Note: the PDK is modified. The flow below ran on ASAP7 with modified .lib files, in which the cells' delays, pin capacitances and power were randomly rescaled. The results are therefore not those of the original ASAP7. The other PDK files (.lef, .gds, wire RC) are unchanged.

==> src/rtl/iter_divider.sv <==
// iter_divider: multi-cycle restoring divider, signed or unsigned per operation.
// Operands are accepted through a valid/ready handshake. The unit forms one
// quotient bit per cycle from the operand magnitudes, applies the signs in a
// single fix-up cycle, and holds the result until the consumer accepts it.
// WIDTH may be set from 4 to 64. CNT_W is derived from WIDTH and is not meant
// to be overridden.

module iter_divider #(
  parameter int WIDTH = 32,
  parameter int CNT_W = $clog2(WIDTH + 1)
) (
  input  logic             clk,
  input  logic             rst,
  input  logic             in_valid,
  output logic             in_ready,
  input  logic [WIDTH-1:0] dividend,
  input  logic [WIDTH-1:0] divisor,
  input  logic             is_signed,
  output logic             out_valid,
  input  logic             out_ready,
  output logic [WIDTH-1:0] quotient,
  output logic [WIDTH-1:0] remainder,
  output logic             div_by_zero,
  output logic             busy
);

  typedef enum logic [1:0] {
    IDLE = 2'd0,
    CALC = 2'd1,
    FIX  = 2'd2,
    DONE = 2'd3
  } state_t;

  // The count runs 0..WIDTH-1; the last iteration moves the FSM to FIX.
  localparam logic [CNT_W-1:0] LAST_CNT = CNT_W'(WIDTH - 1);

  // Control state and handshake outputs, all registered.
  state_t           state_q;
  logic             in_ready_q;
  logic             out_valid_q;
  logic             busy_q;
  logic             dbz_q;

  // Datapath. dvd_q starts as the dividend magnitude; each iteration shifts
  // its MSB into the partial remainder and a quotient bit into its LSB, so
  // after WIDTH iterations it holds the quotient magnitude.
  logic [WIDTH-1:0] dvd_q;
  logic [WIDTH-1:0] dsr_q;
  logic [WIDTH:0]   rem_q;
  logic [CNT_W-1:0] cnt_q;
  logic             neg_quo_q;
  logic             neg_rem_q;
  logic [WIDTH-1:0] quotient_q;
  logic [WIDTH-1:0] remainder_q;

  // Combinational helpers.
  logic [WIDTH-1:0] dvd_mag;
  logic [WIDTH-1:0] dsr_mag;
  logic [WIDTH+1:0] rs;
  logic [WIDTH+1:0] diff;
  logic [WIDTH:0]   rem_d;
  logic [WIDTH-1:0] dvd_d;
  logic             q_bit;

  // Operand magnitudes taken at acceptance; in signed mode a negative operand
  // is negated into its WIDTH-bit unsigned magnitude (the most-negative value
  // maps onto itself, which is the correct magnitude read as unsigned).
  always_comb begin
    // NOTE: every variable written here gets a default first, so no latch is inferred.
    dvd_mag = dividend;
    dsr_mag = divisor;
    if (is_signed && dividend[WIDTH-1]) dvd_mag = -dividend;
    if (is_signed && divisor[WIDTH-1])  dsr_mag = -divisor;
  end

  // One restoring step: shift in the next dividend bit, trial-subtract the
  // divisor, keep the difference only when it is non-negative. rs is kept one
  // bit wider than the remainder so the sign of diff is exact.
  always_comb begin
    rs    = {rem_q, dvd_q[WIDTH-1]};
    diff  = rs - {2'b00, dsr_q};
    q_bit = 1'b0;
    rem_d = rs[WIDTH:0];
    if (!diff[WIDTH+1]) begin
      q_bit = 1'b1;
      rem_d = diff[WIDTH:0];
    end
    dvd_d = {dvd_q[WIDTH-2:0], q_bit};
  end

  // Control FSM with registered outputs and the iterative datapath.
  always_ff @(posedge clk or posedge rst) begin
    // NOTE: sequential state uses non-blocking assignments only, so every
    // right-hand side below reads the value from before this clock edge.
    if (rst) begin
      state_q     <= IDLE;
      in_ready_q  <= 1'b1;
      out_valid_q <= 1'b0;
      busy_q      <= 1'b0;
      dbz_q       <= 1'b0;
      dvd_q       <= '0;
      dsr_q       <= '0;
      rem_q       <= '0;
      cnt_q       <= '0;
      neg_quo_q   <= 1'b0;
      neg_rem_q   <= 1'b0;
      quotient_q  <= '0;
      remainder_q <= '0;
    end else begin
      case (state_q)
        IDLE: begin
          if (in_valid) begin
            neg_quo_q  <= is_signed & (dividend[WIDTH-1] ^ divisor[WIDTH-1]);
            neg_rem_q  <= is_signed & dividend[WIDTH-1];
            dvd_q      <= dvd_mag;
            dsr_q      <= dsr_mag;
            rem_q      <= '0;
            cnt_q      <= '0;
            in_ready_q <= 1'b0;
            busy_q     <= 1'b1;
            if (divisor == '0) begin
              // Divide-by-zero skips the iterations: all-ones quotient and
              // the raw dividend as remainder, in either mode.
              quotient_q  <= '1;
              remainder_q <= dividend;
              dbz_q       <= 1'b1;
              out_valid_q <= 1'b1;
              state_q     <= DONE;
            end else begin
              dbz_q   <= 1'b0;
              state_q <= CALC;
            end
          end
        end

        CALC: begin
          rem_q <= rem_d;
          dvd_q <= dvd_d;
          cnt_q <= cnt_q + 1'b1;
          if (cnt_q == LAST_CNT) state_q <= FIX;
        end

        FIX: begin
          // Quotient truncates toward zero; remainder takes the dividend's
          // sign, and negating a zero remainder leaves it zero.
          quotient_q  <= neg_quo_q ? -dvd_q : dvd_q;
          remainder_q <= neg_rem_q ? -rem_q[WIDTH-1:0] : rem_q[WIDTH-1:0];
          out_valid_q <= 1'b1;
          state_q     <= DONE;
        end

        DONE: begin
          // Result is held until the consumer takes it; even if out_ready is
          // already high, at least one cycle is spent here.
          if (out_ready) begin
            out_valid_q <= 1'b0;
            in_ready_q  <= 1'b1;
            busy_q      <= 1'b0;
            state_q     <= IDLE;
          end
        end

        default: begin
          out_valid_q <= 1'b0;
          in_ready_q  <= 1'b1;
          busy_q      <= 1'b0;
          state_q     <= IDLE;
        end
      endcase
    end
  end

  assign in_ready    = in_ready_q;
  assign out_valid   = out_valid_q;
  assign busy        = busy_q;
  assign div_by_zero = dbz_q;
  assign quotient    = quotient_q;
  assign remainder   = remainder_q;

endmodule

==> config.mk <==
export PLATFORM = asap7
export DESIGN_NAME = iter_divider
export DESIGN_NICKNAME = d
export VERILOG_FILES = /design/src/rtl/iter_divider.sv
export SDC_FILE = /design/constraint.sdc
export NUM_CORES = 1
export LEC_CHECK = 0
export BC_NLDM_LIB_FILES = /design/modified/asap7sc7p5t_AO_RVT_FF_nldm_211120.lib /design/modified/asap7sc7p5t_INVBUF_RVT_FF_nldm_220122.lib /design/modified/asap7sc7p5t_OA_RVT_FF_nldm_211120.lib /design/modified/asap7sc7p5t_SIMPLE_RVT_FF_nldm_211120.lib /design/modified/asap7sc7p5t_SEQ_RVT_FF_nldm_220123.lib
export BUFFER_PORTS_ARGS = -buffer_cell BUFx3_ASAP7_75t_R
export CAP_MARGIN = 20
export CORE_MARGIN = 1
export CORE_UTILIZATION = 55
export CORNER = BC
export CTS_BUF_LIST = BUFx4_ASAP7_75t_R BUFx8_ASAP7_75t_R
export DETAILED_ROUTE_END_ITERATION = 10
export PLACE_DENSITY = 0.85
export RECOVER_POWER = 25
export SYNTH_ARGS = -nofsm -noshare
export SYNTH_HDL_FRONTEND = slang
export SYNTH_SLANG_ARGS = --single-unit
export TNS_END_PERCENT = 50
==> constraint.sdc <==
# times in ps, capacitances in fF
create_clock -name clk -period 470 [get_ports clk]
set_input_delay 94 -clock clk [delete_from_list [all_inputs] [get_ports clk]]
set_output_delay 94 -clock clk [all_outputs]
set_load 2 [all_outputs]
==> asap7_excerpts/config.mk <==
# From asap7/config.mk (excerpt)
# A value set with ?= is a default, which the design's own settings replace.
export DONT_USE_CELLS          = *x1p*_ASAP7* *xp*_ASAP7*
export DONT_USE_CELLS          += SDF* ICG*
export IO_PLACER_H             ?= M4
export IO_PLACER_V             ?= M5
export MIN_ROUTING_LAYER       ?= M2
export MIN_CLK_ROUTING_LAYER   ?= M4
export MAX_ROUTING_LAYER       ?= M7
==> asap7_excerpts/tech.lef <==
# From asap7/lef/asap7_tech_1x_201209.lef (excerpt)
LAYER M2
  TYPE ROUTING ;
  DIRECTION HORIZONTAL ;
  WIDTH 0.018 ;
  PITCH 0.045 0.036 ;
END M2
LAYER M3
  TYPE ROUTING ;
  DIRECTION VERTICAL ;
  PITCH 0.036 ;
  WIDTH 0.018 ;
END M3
LAYER M4
  TYPE ROUTING ;
  DIRECTION HORIZONTAL ;
  PITCH 0.048 ;
  WIDTH 0.024 ;
END M4
LAYER M5
  TYPE ROUTING ;
  DIRECTION VERTICAL ;
  PITCH 0.048 ;
  WIDTH 0.024 ;
END M5
LAYER M6
  TYPE ROUTING ;
  DIRECTION HORIZONTAL ;
  PITCH 0.064 ;
  WIDTH 0.032 ;
END M6
LAYER M7
  TYPE ROUTING ;
  DIRECTION VERTICAL ;
  PITCH 0.064 ;
  WIDTH 0.032 ;
  TYPE ROUTING ;
  DIRECTION VERTICAL ;
END M7
# From asap7/lef/asap7sc7p5t_28_R_1x_220121a.lef (excerpt)
SITE asap7sc7p5t
  CLASS CORE ;
  SIZE 0.054 BY 0.270 ;
END asap7sc7p5t
==> asap7_excerpts/setRC.tcl <==
# From asap7/setRC.tcl (excerpt)
# Resistance in kohm and capacitance in fF, per um of wire. Final timing uses extracted values instead.
set_layer_rc -layer M2 -resistance 4.62311E-02 -capacitance 1.84542E-01
set_layer_rc -layer M3 -resistance 3.63251E-02 -capacitance 1.53955E-01
set_layer_rc -layer M4 -resistance 2.03083E-02 -capacitance 1.89434E-01
set_layer_rc -layer M5 -resistance 1.93005E-02 -capacitance 1.71593E-01
set_layer_rc -layer M6 -resistance 1.18619E-02 -capacitance 1.76146E-01
set_layer_rc -layer M7 -resistance 1.25311E-02 -capacitance 1.47030E-01
set_wire_rc -signal -resistance 3.23151E-02 -capacitance 1.73323E-01
set_wire_rc -clock -resistance 5.13971E-02 -capacitance 1.44549E-01
==> asap7_excerpts/modified/cells.lib <==
/* modified .lib (not the original values) */
/* Excerpt of the modified library that the flow read. It holds, for a selection of cell families,
   the type with the most total area after synthesis. It also covers part of the worst setup path
   after layout. Some of that path's arcs have their delay table, with only the index points near
   the path's slews and loads. Where several tables fit an arc's edges, the slowest sets its delay;
   tables that set no delay on this path are left out. Further tables are examples, with their first
   few index points only. All files have the units and conditions of the first. Other cells,
   attributes and tables are omitted. */
/* /design/modified/asap7sc7p5t_AO_RVT_FF_nldm_211120.lib (modified) */
library (asap7sc7p5t_AO_RVT_FF_nldm_211120) {
  delay_model : table_lookup;
  capacitive_load_unit (1,ff);
  leakage_power_unit : "1pW";
  time_unit : "1ps";
  voltage_unit : "1V";
  input_threshold_pct_fall : 50;
  input_threshold_pct_rise : 50;
  nom_voltage : 0.77;
  output_threshold_pct_fall : 50;
  output_threshold_pct_rise : 50;
  slew_lower_threshold_pct_fall : 10;
  slew_lower_threshold_pct_rise : 10;
  slew_upper_threshold_pct_fall : 90;
  slew_upper_threshold_pct_rise : 90;
  lu_table_template (delay_template_7x7_x1) {
    variable_1 : input_net_transition;
    variable_2 : total_output_net_capacitance;
  }
  power_lut_template (power_template_7x7_x1) {
    variable_1 : input_transition_time;
    variable_2 : total_output_net_capacitance;
  }
  cell (AO21x1_ASAP7_75t_R) {
    area : 0.08748;
    leakage_power () {
      value : 112.361;
    }
    pin (Y) {
      direction : output;
      function : "(A1 * A2) + (B)";
      timing () {
        related_pin : "A1";
        timing_sense : positive_unate;
        timing_type : combinational;
        cell_rise (delay_template_7x7_x1) {
          index_1 ("5, 10");
          index_2 ("0.72, 1.44");
          values ( \
            "10.5827, 12.535", \
            "11.3363, 13.2917" \
          );
        }
      }
      internal_power () {
        related_pin : "B";
        when : "(!A1 * !A2)";
        rise_power (power_template_7x7_x1) {
          index_1 ("5, 10, 20");
          index_2 ("0.72, 1.44");
          values ( \
            "0.175634, 0.183896", \
            "0.167201, 0.174", \
            "0.162263, 0.168426" \
          );
        }
      }
    }
    pin (A1) {
      direction : input;
      capacitance : 0.496006;
      rise_capacitance : 0.496006;
      fall_capacitance : 0.489278;
    }
    pin (A2) {
      direction : input;
      capacitance : 0.507338;
      rise_capacitance : 0.507338;
      fall_capacitance : 0.507201;
    }
    pin (B) {
      direction : input;
      capacitance : 0.50757;
      rise_capacitance : 0.501454;
      fall_capacitance : 0.50757;
    }
  }
}
/* /design/modified/asap7sc7p5t_INVBUF_RVT_FF_nldm_220122.lib (modified) */
library (asap7sc7p5t_INVBUF_RVT_FF_nldm_211120) {
  lu_table_template (delay_template_7x7_x1) {
    variable_1 : input_net_transition;
    variable_2 : total_output_net_capacitance;
  }
  cell (BUFx2_ASAP7_75t_R) {
    area : 0.0729;
    leakage_power () {
      value : 166.129;
    }
    pin (Y) {
      direction : output;
      function : "A";
    }
    pin (A) {
      direction : input;
      capacitance : 0.611665;
      rise_capacitance : 0.611665;
      fall_capacitance : 0.611308;
    }
  }
  cell (BUFx3_ASAP7_75t_R) {
    area : 0.08748;
    pin (Y) {
      direction : output;
      function : "A";
      timing () {
        related_pin : "A";
        timing_sense : positive_unate;
        timing_type : combinational;
        cell_fall (delay_template_7x7_x1) {
          index_1 ("5, 10");
          index_2 ("1.44, 2.88");
          values ( \
            "7.79219, 8.82285", \
            "8.82509, 9.85651" \
          );
        }
      }
    }
    pin (A) {
      direction : input;
      capacitance : 0.735124;
      rise_capacitance : 0.734968;
      fall_capacitance : 0.735124;
    }
  }
  cell (BUFx6f_ASAP7_75t_R) {
    area : 0.1458;
    pin (Y) {
      direction : output;
      function : "A";
      timing () {
        related_pin : "A";
        timing_sense : positive_unate;
        timing_type : combinational;
        cell_fall (delay_template_7x7_x1) {
          index_1 ("20, 40, 80");
          index_2 ("23.04, 46.08");
          values ( \
            "16.4124, 22.3442", \
            "19.4432, 25.3957", \
            "23.7508, 29.7252" \
          );
        }
      }
    }
    pin (A) {
      direction : input;
      capacitance : 1.41315;
      rise_capacitance : 1.41315;
      fall_capacitance : 1.4094;
    }
  }
  cell (INVx1_ASAP7_75t_R) {
    area : 0.04374;
    leakage_power () {
      value : 36.5301;
    }
    pin (Y) {
      direction : output;
      function : "!A";
      timing () {
        related_pin : "A";
        timing_sense : negative_unate;
        timing_type : combinational;
        cell_rise (delay_template_7x7_x1) {
          index_1 ("5, 10");
          index_2 ("0.72, 1.44");
          values ( \
            "3.50068, 4.83177", \
            "4.49689, 5.96524" \
          );
        }
      }
    }
    pin (A) {
      direction : input;
      capacitance : 0.560647;
      rise_capacitance : 0.560616;
      fall_capacitance : 0.560647;
    }
  }
}
/* /design/modified/asap7sc7p5t_OA_RVT_FF_nldm_211120.lib (modified) */
library (asap7sc7p5t_OA_RVT_FF_nldm_211120) {
  lu_table_template (delay_template_7x7_x1) {
    variable_1 : input_net_transition;
    variable_2 : total_output_net_capacitance;
  }
  cell (OA21x2_ASAP7_75t_R) {
    area : 0.10206;
    leakage_power () {
      value : 114.841;
    }
    pin (Y) {
      direction : output;
      function : "(A1 * B) + (A2 * B)";
      timing () {
        related_pin : "B";
        timing_sense : positive_unate;
        timing_type : combinational;
        when : "(A1 * A2)";
        cell_fall (delay_template_7x7_x1) {
          index_1 ("5, 10, 20");
          index_2 ("1.44, 2.88");
          values ( \
            "9.72481, 11.3502", \
            "11.0255, 12.6308", \
            "13.4103, 15.0447" \
          );
        }
      }
    }
    pin (A1) {
      direction : input;
      capacitance : 0.649275;
      rise_capacitance : 0.640626;
      fall_capacitance : 0.649275;
    }
    pin (A2) {
      direction : input;
      capacitance : 0.680915;
      rise_capacitance : 0.680915;
      fall_capacitance : 0.680842;
    }
    pin (B) {
      direction : input;
      capacitance : 0.668137;
      rise_capacitance : 0.668137;
      fall_capacitance : 0.660715;
    }
  }
}
/* /design/modified/asap7sc7p5t_SIMPLE_RVT_FF_nldm_211120.lib (modified) */
library (asap7sc7p5t_SIMPLE_RVT_FF_nldm_250407) {
  lu_table_template (delay_template_7x7) {
    variable_1 : input_net_transition;
    variable_2 : total_output_net_capacitance;
  }
  power_lut_template (power_template_7x7) {
    variable_1 : input_transition_time;
    variable_2 : total_output_net_capacitance;
  }
  cell (AND2x2_ASAP7_75t_R) {
    area : 0.08748;
    cell_leakage_power : 100.528;
    leakage_power () {
      value : 100.528;
    }
    pin (Y) {
      direction : output;
      function : "(A * B)";
      timing () {
        related_pin : "A";
        timing_sense : positive_unate;
        timing_type : combinational;
        cell_rise (delay_template_7x7) {
          index_1 ("5, 10, 20");
          index_2 ("1.44, 2.88, 5.76");
          values ( \
            "10.5551, 12.3624, 15.4801", \
            "11.2596, 13.0652, 16.1788", \
            "12.5169, 14.3321, 17.4549" \
          );
        }
      }
    }
    pin (A) {
      direction : input;
      capacitance : 0.463732;
      rise_capacitance : 0.463732;
      fall_capacitance : 0.454474;
    }
    pin (B) {
      direction : input;
      capacitance : 0.473149;
      rise_capacitance : 0.472434;
      fall_capacitance : 0.473149;
    }
  }
  cell (MAJx2_ASAP7_75t_R) {
    area : 0.13122;
    cell_leakage_power : 137.678;
    leakage_power () {
      value : 137.678;
    }
    pin (Y) {
      direction : output;
      function : "(A * B) + (A * C) + (B * C)";
      timing () {
        related_pin : "A";
        timing_sense : positive_unate;
        timing_type : combinational;
        cell_rise (delay_template_7x7) {
          index_1 ("5, 10, 20");
          index_2 ("1.44, 2.88");
          values ( \
            "15.9085, 18.3698", \
            "17.2911, 19.7486", \
            "20.0262, 22.4763" \
          );
        }
      }
    }
    pin (A) {
      direction : input;
      capacitance : 0.646887;
      rise_capacitance : 0.646887;
      fall_capacitance : 0.646587;
    }
    pin (B) {
      direction : input;
      capacitance : 1.22569;
      rise_capacitance : 1.21486;
      fall_capacitance : 1.22569;
    }
    pin (C) {
      direction : input;
      capacitance : 1.05552;
      rise_capacitance : 1.05302;
      fall_capacitance : 1.05552;
    }
  }
  cell (NAND2x1_ASAP7_75t_R) {
    area : 0.08748;
    cell_leakage_power : 71.5623;
    leakage_power () {
      value : 71.5623;
    }
    pin (Y) {
      direction : output;
      function : "(!A) + (!B)";
      timing () {
        related_pin : "B";
        timing_sense : negative_unate;
        timing_type : combinational;
        cell_fall (delay_template_7x7) {
          index_1 ("10, 20, 40");
          index_2 ("11.52, 23.04");
          values ( \
            "19.4103, 35.1501", \
            "21.4949, 37.2569", \
            "25.7014, 41.4782" \
          );
        }
      }
    }
    pin (A) {
      direction : input;
      capacitance : 0.906343;
      rise_capacitance : 0.906343;
      fall_capacitance : 0.87806;
    }
    pin (B) {
      direction : input;
      capacitance : 0.907662;
      rise_capacitance : 0.90631;
      fall_capacitance : 0.907662;
    }
  }
  cell (NOR2x1_ASAP7_75t_R) {
    area : 0.08748;
    cell_leakage_power : 76.149;
    leakage_power () {
      value : 76.149;
    }
    pin (Y) {
      direction : output;
      function : "(!A * !B)";
      timing () {
        related_pin : "A";
        timing_sense : negative_unate;
        timing_type : combinational;
        cell_rise (delay_template_7x7) {
          index_1 ("5, 10, 20");
          index_2 ("0.72, 1.44");
          values ( \
            "4.87375, 6.23068", \
            "5.74918, 7.14942", \
            "6.87701, 8.54648" \
          );
        }
      }
    }
    pin (A) {
      direction : input;
      capacitance : 0.893341;
      rise_capacitance : 0.863255;
      fall_capacitance : 0.893341;
    }
    pin (B) {
      direction : input;
      capacitance : 0.905436;
      rise_capacitance : 0.905436;
      fall_capacitance : 0.903829;
    }
  }
  cell (OR2x2_ASAP7_75t_R) {
    area : 0.08748;
    pin (Y) {
      direction : output;
      function : "(A) + (B)";
      timing () {
        related_pin : "A";
        timing_sense : positive_unate;
        timing_type : combinational;
        cell_fall (delay_template_7x7) {
          index_1 ("20, 40, 80");
          index_2 ("1.44, 2.88");
          values ( \
            "16.4336, 18.4476", \
            "19.2543, 21.3354", \
            "23.3194, 25.5124" \
          );
        }
      }
    }
    pin (A) {
      direction : input;
      capacitance : 0.442072;
      rise_capacitance : 0.432363;
      fall_capacitance : 0.442072;
    }
    pin (B) {
      direction : input;
      capacitance : 0.440472;
      rise_capacitance : 0.440472;
      fall_capacitance : 0.440033;
    }
  }
  cell (OR3x1_ASAP7_75t_R) {
    area : 0.08748;
    cell_leakage_power : 74.2628;
    leakage_power () {
      value : 74.2628;
    }
    pin (Y) {
      direction : output;
      function : "(A) + (B) + (C)";
    }
    pin (A) {
      direction : input;
      capacitance : 0.503345;
      rise_capacitance : 0.503345;
      fall_capacitance : 0.5024;
    }
    pin (B) {
      direction : input;
      capacitance : 0.472154;
      rise_capacitance : 0.463124;
      fall_capacitance : 0.472154;
    }
    pin (C) {
      direction : input;
      capacitance : 0.497626;
      rise_capacitance : 0.487536;
      fall_capacitance : 0.497626;
    }
  }
  cell (TIEHIx1_ASAP7_75t_R) {
    area : 0.04374;
    cell_leakage_power : 0.951331;
    leakage_power () {
      value : 0.951331;
    }
    pin (H) {
      direction : output;
      function : "1";
    }
  }
  cell (XNOR2x2_ASAP7_75t_R) {
    area : 0.16038;
    cell_leakage_power : 175.976;
    leakage_power () {
      value : 175.976;
    }
    pin (Y) {
      direction : output;
      function : "(A * B) + (!A * !B)";
      timing () {
        related_pin : "A";
        timing_sense : non_unate;
        timing_type : combinational;
        cell_rise (delay_template_7x7) {
          index_1 ("5, 10, 20");
          index_2 ("1.44, 2.88, 5.76");
          values ( \
            "21.5647, 23.9228, 28.1564", \
            "22.7663, 25.13, 29.3594", \
            "24.8694, 27.2301, 31.4704" \
          );
        }
      }
      internal_power () {
        related_pin : "B";
        rise_power (power_template_7x7) {
          index_1 ("5, 10, 20");
          index_2 ("1.44, 2.88");
          values ( \
            "1.26845, 1.28847", \
            "1.25633, 1.27515", \
            "1.24898, 1.26818" \
          );
        }
      }
    }
    pin (A) {
      direction : input;
      capacitance : 1.03895;
      rise_capacitance : 1.0328;
      fall_capacitance : 1.03895;
    }
    pin (B) {
      direction : input;
      capacitance : 0.973766;
      rise_capacitance : 0.973766;
      fall_capacitance : 0.881488;
    }
  }
}
/* /design/modified/asap7sc7p5t_SEQ_RVT_FF_nldm_220123.lib (modified) */
library (asap7sc7p5t_SEQ_RVT_FF_nldm_220123) {
  lu_table_template (delay_template_7x7) {
    variable_1 : input_net_transition;
    variable_2 : total_output_net_capacitance;
  }
  power_lut_template (passive_power_template_7x1) {
    variable_1 : input_transition_time;
  }
  cell (DFFASRHQNx1_ASAP7_75t_R) {
    area : 0.37908;
    leakage_power () {
      value : 278.38;
    }
    pin (QN) {
      direction : output;
      function : "IQN";
      timing () {
        related_pin : "CLK";
        timing_sense : non_unate;
        timing_type : rising_edge;
        cell_rise (delay_template_7x7) {
          index_1 ("5, 10, 20");
          index_2 ("0.72, 1.44");
          values ( \
            "28.0774, 30.7616", \
            "29.2288, 31.9208", \
            "31.2868, 33.979" \
          );
        }
      }
    }
    pin (CLK) {
      direction : input;
      capacitance : 0.392459;
      rise_capacitance : 0.392459;
      fall_capacitance : 0.392307;
      internal_power () {
        when : "(!D * !RESETN * !SETN * !QN)";
        rise_power (passive_power_template_7x1) {
          index_1 ("5, 10, 20");
          values ( \
            "0.34788, 0.342846, 0.337971" \
          );
        }
      }
    }
    pin (D) {
      direction : input;
      capacitance : 0.486275;
      rise_capacitance : 0.486275;
      fall_capacitance : 0.483999;
    }
    pin (RESETN) {
      direction : input;
      capacitance : 0.626269;
      rise_capacitance : 0.626269;
      fall_capacitance : 0.624236;
    }
    pin (SETN) {
      direction : input;
      capacitance : 0.908279;
      rise_capacitance : 0.906446;
      fall_capacitance : 0.908279;
    }
    ff (IQN,IQNN) {
      clear : "!SETN";
      clocked_on : "CLK";
      next_state : "!D";
      preset : "!RESETN";
    }
  }
}
Results with the modified .lib:
* The excerpt's cells in the synthesized netlist
Instances and area:
- DFFASRHQNx1 | count 175, area of all instances 66.339 µm²
- XNOR2x2 | count 138, area of all instances 22.132 µm²
- AO21x1 | count 148, area of all instances 12.947 µm²
- OA21x2 | count 100, area of all instances 10.206 µm²
- AND2x2 | count 91, area of all instances 7.961 µm²
- NAND2x1 | count 79, area of all instances 6.911 µm²
- BUFx2 | count 89, area of all instances 6.488 µm²
- INVx1 | count 143, area of all instances 6.255 µm²
- OR3x1 | count 48, area of all instances 4.199 µm²
- OR2x2 | count 32, area of all instances 2.799 µm²
- MAJx2 | count 13, area of all instances 1.706 µm²
- NOR2x1 | count 9, area of all instances 0.787 µm²
- BUFx3 | count 8, area of all instances 0.700 µm²
- TIEHIx1 | count 1, area of all instances 0.044 µm²
- other types (25) | count 374, area of all instances 46.889 µm²
- all cells | count 1448, area of all instances 196.363 µm²

* Cell delays on the worst setup path of the routed design
Extracted parasitics: loads include the wires, and delays are computed at the effective capacitance, not at the whole load.
Launch: path type input -> register, arrival at the input port 94.0 ps
Arc by arc:
- BUFx3 | arc A to Y, edges fall to fall, input wire delay 0.1 ps, input slew 0.2 ps, fanout 4, load capacitance 2.77 fF, arc delay 7.7 ps, output arrival 101.7 ps
- OR5x1 | arc D to Y, edges fall to fall, input wire delay 0.2 ps, input slew 5.3 ps, fanout 4, load capacitance 2.99 fF, arc delay 32.4 ps, output arrival 134.3 ps
- OR3x1 | arc C to Y, edges fall to fall, input wire delay 0.3 ps, input slew 19.5 ps, fanout 4, load capacitance 2.90 fF, arc delay 23.8 ps, output arrival 158.5 ps
- OR5x1 | arc D to Y, edges fall to fall, input wire delay 0.2 ps, input slew 16.1 ps, fanout 3, load capacitance 2.50 fF, arc delay 32.6 ps, output arrival 191.3 ps
- OR3x1 | arc C to Y, edges fall to fall, input wire delay 0.2 ps, input slew 17.4 ps, fanout 3, load capacitance 2.32 fF, arc delay 22.1 ps, output arrival 213.5 ps
- OR4x1 | arc B to Y, edges fall to fall, input wire delay 0.3 ps, input slew 13.9 ps, fanout 6, load capacitance 5.09 fF, arc delay 31.8 ps, output arrival 245.6 ps
- OR5x1 | arc D to Y, edges fall to fall, input wire delay 0.9 ps, input slew 27.3 ps, fanout 3, load capacitance 3.55 fF, arc delay 36.6 ps, output arrival 283.1 ps
- OAI21x1 | arc A2 to Y, edges fall to rise, input wire delay 0.7 ps, input slew 22.4 ps, fanout 6, load capacitance 4.43 fF, arc delay 16.4 ps, output arrival 300.2 ps
- NAND2x1 | arc B to Y, edges rise to fall, input wire delay 0.7 ps, input slew 27.6 ps, fanout 13, load capacitance 13.73 fF, arc delay 25.4 ps, output arrival 326.3 ps
- BUFx6f | arc A to Y, edges fall to fall, input wire delay 0.8 ps, input slew 49.0 ps, fanout 28, load capacitance 28.05 fF, arc delay 15.9 ps, output arrival 343.0 ps
- OR2x2 | arc A to Y, edges fall to fall, input wire delay 18.3 ps, input slew 58.9 ps, fanout 1, load capacitance 0.71 fF, arc delay 20.1 ps, output arrival 381.4 ps
- OA21x2 | arc B to Y, edges fall to fall, input wire delay 0.1 ps, input slew 6.0 ps, fanout 1, load capacitance 0.60 fF, arc delay 9.0 ps, output arrival 390.5 ps
At the end point: data arrival time 390.5 ps, data required time 502.3 ps, path slack 111.8 ps

Results with the modified .lib:
==> impl_summary.md <==
STA
The worst-case clock skew is around 5.2 ps. The setup-violating endpoint count in the final report is 0. The hold violation count in the final report came to 0. The post-layout minimum cycle time is around 360 ps.

For the pin with the worst max-slew slack, the measured transition is around 190 ps. Setup total negative slack on the finished layout was measured at 0 ps. The maximum achievable frequency is between 2 and 3 GHz. The number of pins exceeding their max-slew limit in the final report is 0. The relative slew slack is 41.0%. Dividing the final minimum period by the clock period gives around three quarters. Setup repair after global routing left no endpoint under its margin.

Synth
The number of distinct library cells after synthesis is 39. The most common flop cell mapped by yosys is DFFASRHQNx1. The cell area that synthesis handed to floorplanning was 196 um2. The share of the synthesized area in the top cell type is between 30% and 40%. Counting flops and latches in the post-synthesis netlist gives 175. Ranked by total cell area, the synthesized netlist is headed by DFFASRHQNx1, XNOR2x2, AO21x1. The synthesized design spends more area on one cell type than any other, namely DFFASRHQNx1.

The number of cells produced by synthesis is between 1000 and 1500. Dividing the synthesized area by the synthesized cell count gives 0.136 um2. For this run, the number of Yosys warnings is 1. The fraction of the yosys area taken by sequential cells is 33.8%. In the synthesized netlist the async set-or-reset flop fraction comes to 100%.

Die
For this configuration, the core starts out at a cell density of between 50% and 60%. The die covers about 440 um2. The die width is approximately 21 um. The floorplan has 69 rows. The boundary pin count is 137. The total core area is between 300 and 400 um2. The die extent in y is between 20 and 25 um.

Global route
The first global-routing pass estimated 6.66 mm of wire. The overflow left after global routing is 0. Entering global routing, the biggest net connects 73 pins. The total global routing track utilization is a little under an eighth. The number of global-route vias before repair was 12900.

Critical path
The type of destination of the critical path is a flip-flop. The worst stage delay on the critical path is around 37 ps. Walking the worst path, the cells encountered are BUFx3 > OR5x1 > OR3x1 > OR5x1 > OR3x1 > OR4x1 > OR5x1 > OAI21x1 > NAND2x1 > BUFx6f > OR2x2 > OA21x2. The largest individual stage delay along the critical path comes from the cell OR5x1. STA puts the critical path data arrival time at between 300 and 400 ps. STA classifies the critical path startpoint as an input pin.

Measured in cells, the most critical reg-to-reg path has a length of 11. By instance count, the cell type seen most on the critical path is OR5x1. The critical path in this run is classified as in -> reg. Along the worst path, the maximum fanout reaches 28. The worst path required time is between 500 and 600 ps.

Detailed routing
Dividing the detail-routed via count by the number of cells gives ~8. The number of vias in the routed layout is approximately 15000. The detail route stage leaves a number of antenna-violating nets equal to 0. The routed design has 4.32 mm of wire. The routed wire length per instance is ~2.4 um. For this block, the initial DRC count from the detailed router was around 360. The first detailed-routing pass ran for 5 iterations. After detailed routing, the number of remaining DRC violations is 0.

Power and ir drop
Per report_power, the combinational group accounts for between 60% and 70% of the total. For this design the ratio of total power to cell area is 23200 mW/mm2. Of the total power, registers draw between 20% and 30%. The internal portion of total power is 3.32 mW. The share of total power dissipated in the clock network is 8.3%. The analysis attributes to net switching a power of between 1.5 and 2 mW.

The worst-case IR drop observed on VDD is ~6.4 mV. The leakage power figure is approximately 160 nW. Net switching is about a third of the power.

Finish
For this run, the number of standard cells in the final layout without fillers is around 1800. The number of filler cells placed in the layout is ~1800. The share of final-layout standard cells stronger than drive strength 1 is 38.2%.

The layout net count is about 1800. 0 antenna diodes ended up in the layout. The final cell utilization of the core is slightly above 60%. The top cell types in the final layout, fill and taps aside, are DFFASRHQNx1, TIEHIx1, AO21x1. Relative to the synthesized area, the layout overhead comes to 11.1%.

Clock network
The clock latency reported for the late side of the worst-skew pair is 41 ps. The clock root buffer master is BUFx4. The number of levels the H-tree was split into is 4. TritonCTS built the clock tree.

The clock slew at the register clock pins of the worst setup and hold paths is 10 ps. Post-CTS repair changed the size of 0 cells. No sink is reached through more buffers than the 2 on the longest clock path.

The number of clock sinks is roughly 180. The number of buffers created by CTS is 17. The number of hold buffers added after CTS is 0. The number of setup buffers added after CTS is 0.

Min path
Counting instances, the worst hold path has a depth of 1. The kind of path behind the tightest hold check is reg -> reg.

Place
The instance count after placement with tap cells included is 1805. The HPWL after detailed placement is approximately 3.3 mm. At the end of routability-driven placement, the weighted congestion stood at 0.634.

The count of input and output buffers is approximately 140.

Flow run
Max-cap violations in this run came to 0.

Outcome
The run finished with clean final reports.
## area by class of cell
type,instances,area [um2],area share [%]
Multi-Input combinational cell,1032,117,53.4
Clock inverter,14,1.68,0.769
Tie cell,175,7.65,3.51
Sequential cell,175,66.3,30.4
Timing Repair Buffer,142,12.7,5.84
Tap cell,138,4.02,1.84
Inverter,143,6.25,2.87
Clock buffer,17,2.90,1.33
## routing by layer
layer | up-vias | global-route usage (%) | wire (um)
M6 | 0 | 0 | 4
M3 | 1161 | 25.4 | 2200
M5 | 4 | 2.41 | 103
M2 | 8014 | 27.0 | 1420
M4 | 102 | 2.90 | 582
M1 | 5360 | - | -
M7 | - | 0 | 0
## flip-flops by register name, indices dropped and copies added, names as in the netlist
signal / count
dvd_q: 32
rem_q: 33
neg_quo_q: 1
busy: 1
neg_rem_q: 1
dsr_q: 32
in_ready: 1
remainder: 32
quotient: 32
cnt_q: 6
out_valid: 1
state_q: 2
div_by_zero: 1
## worst max-delay path, delay by kind of cell
family          cells  cell delay, ps
compound gates      2              25
buf+inv             2              24
simple gates        8             225
## synth_stat cells (2+ instances only)
cell / count
OA22x2: 2
AOI22x1: 28
AND3x1: 55
AO21x2: 2
OAI21x1: 36
OR4x1: 9
AOI221x1: 2
AND5x1: 6
AO221x1: 15
OA21x2: 100
MAJx2: 13
AND2x2: 91
BUFx2: 89
AO21x1: 148
NAND3x1: 16
XNOR2x2: 138
BUFx3: 8
XOR2x2: 32
OA222x2: 15
AOI21x1: 28
OR5x1: 7
OR2x2: 32
NAND2x1: 79
DFFASRHQNx1: 175
AOI211x1: 4
AO22x1: 8
INVx1: 143
OR3x1: 48
AO32x1: 37
NOR2x1: 9
AND4x1: 19
OA211x2: 47
## cell families (layout without fill, tap and decap cells)
group / count (synthesis) / count (layout) / synth area share (%)
flip-flops: 175 / 175 / 33.8
buffers and inverters: 240 / 316 / 6.85
adder cells (fa/ha/maj): 14 / 14 / 0.973
other: 1 / 175 / 0.0223
AND/OR/NAND/NOR: 373 / 373 / 17.7
XOR/XNOR: 170 / 170 / 13.9
AO/OA/AOI/OAI: 475 / 475 / 26.8
## power by group through the flow
stage	combinational, mW	clock (mW)	sequential (mW)
detailed placement	3.25	0	1.38
global route	3.38	0.435	1.39
finish	3.27	0.418	1.37
CTS	3.26	0.419	1.37
floorplan	3.04	0	1.28
global placement	3.21	0	1.37
## stage by stage
step                      power (mW)  area [um2]  hold slack [ps]  setup slack [ps]
after floorplan                 4.32         204             27.0               137
after global placement          4.58         213             27.9              94.4
after detailed placement        4.63         214             28.2              90.9
after CTS                       5.04         218             28.3               129
after global routing            5.21         218             29.0               113
final                           5.06         218             28.2               112
## final timing paths
check	startpoint	endpoint	slack (ps)
min in group asynchronous	rst	dvd_q[29]	82
setup / recovery	divisor[3]	remainder[5]	112
setup reg to reg	dvd_q[31]	rem_q[23]	142
hold reg to reg	quotient[24]	quotient[24]	28
max in group asynchronous	rst	remainder[21]	282
hold / removal	quotient[24]	quotient[24]	28
(Power assumes the default switching activity.)
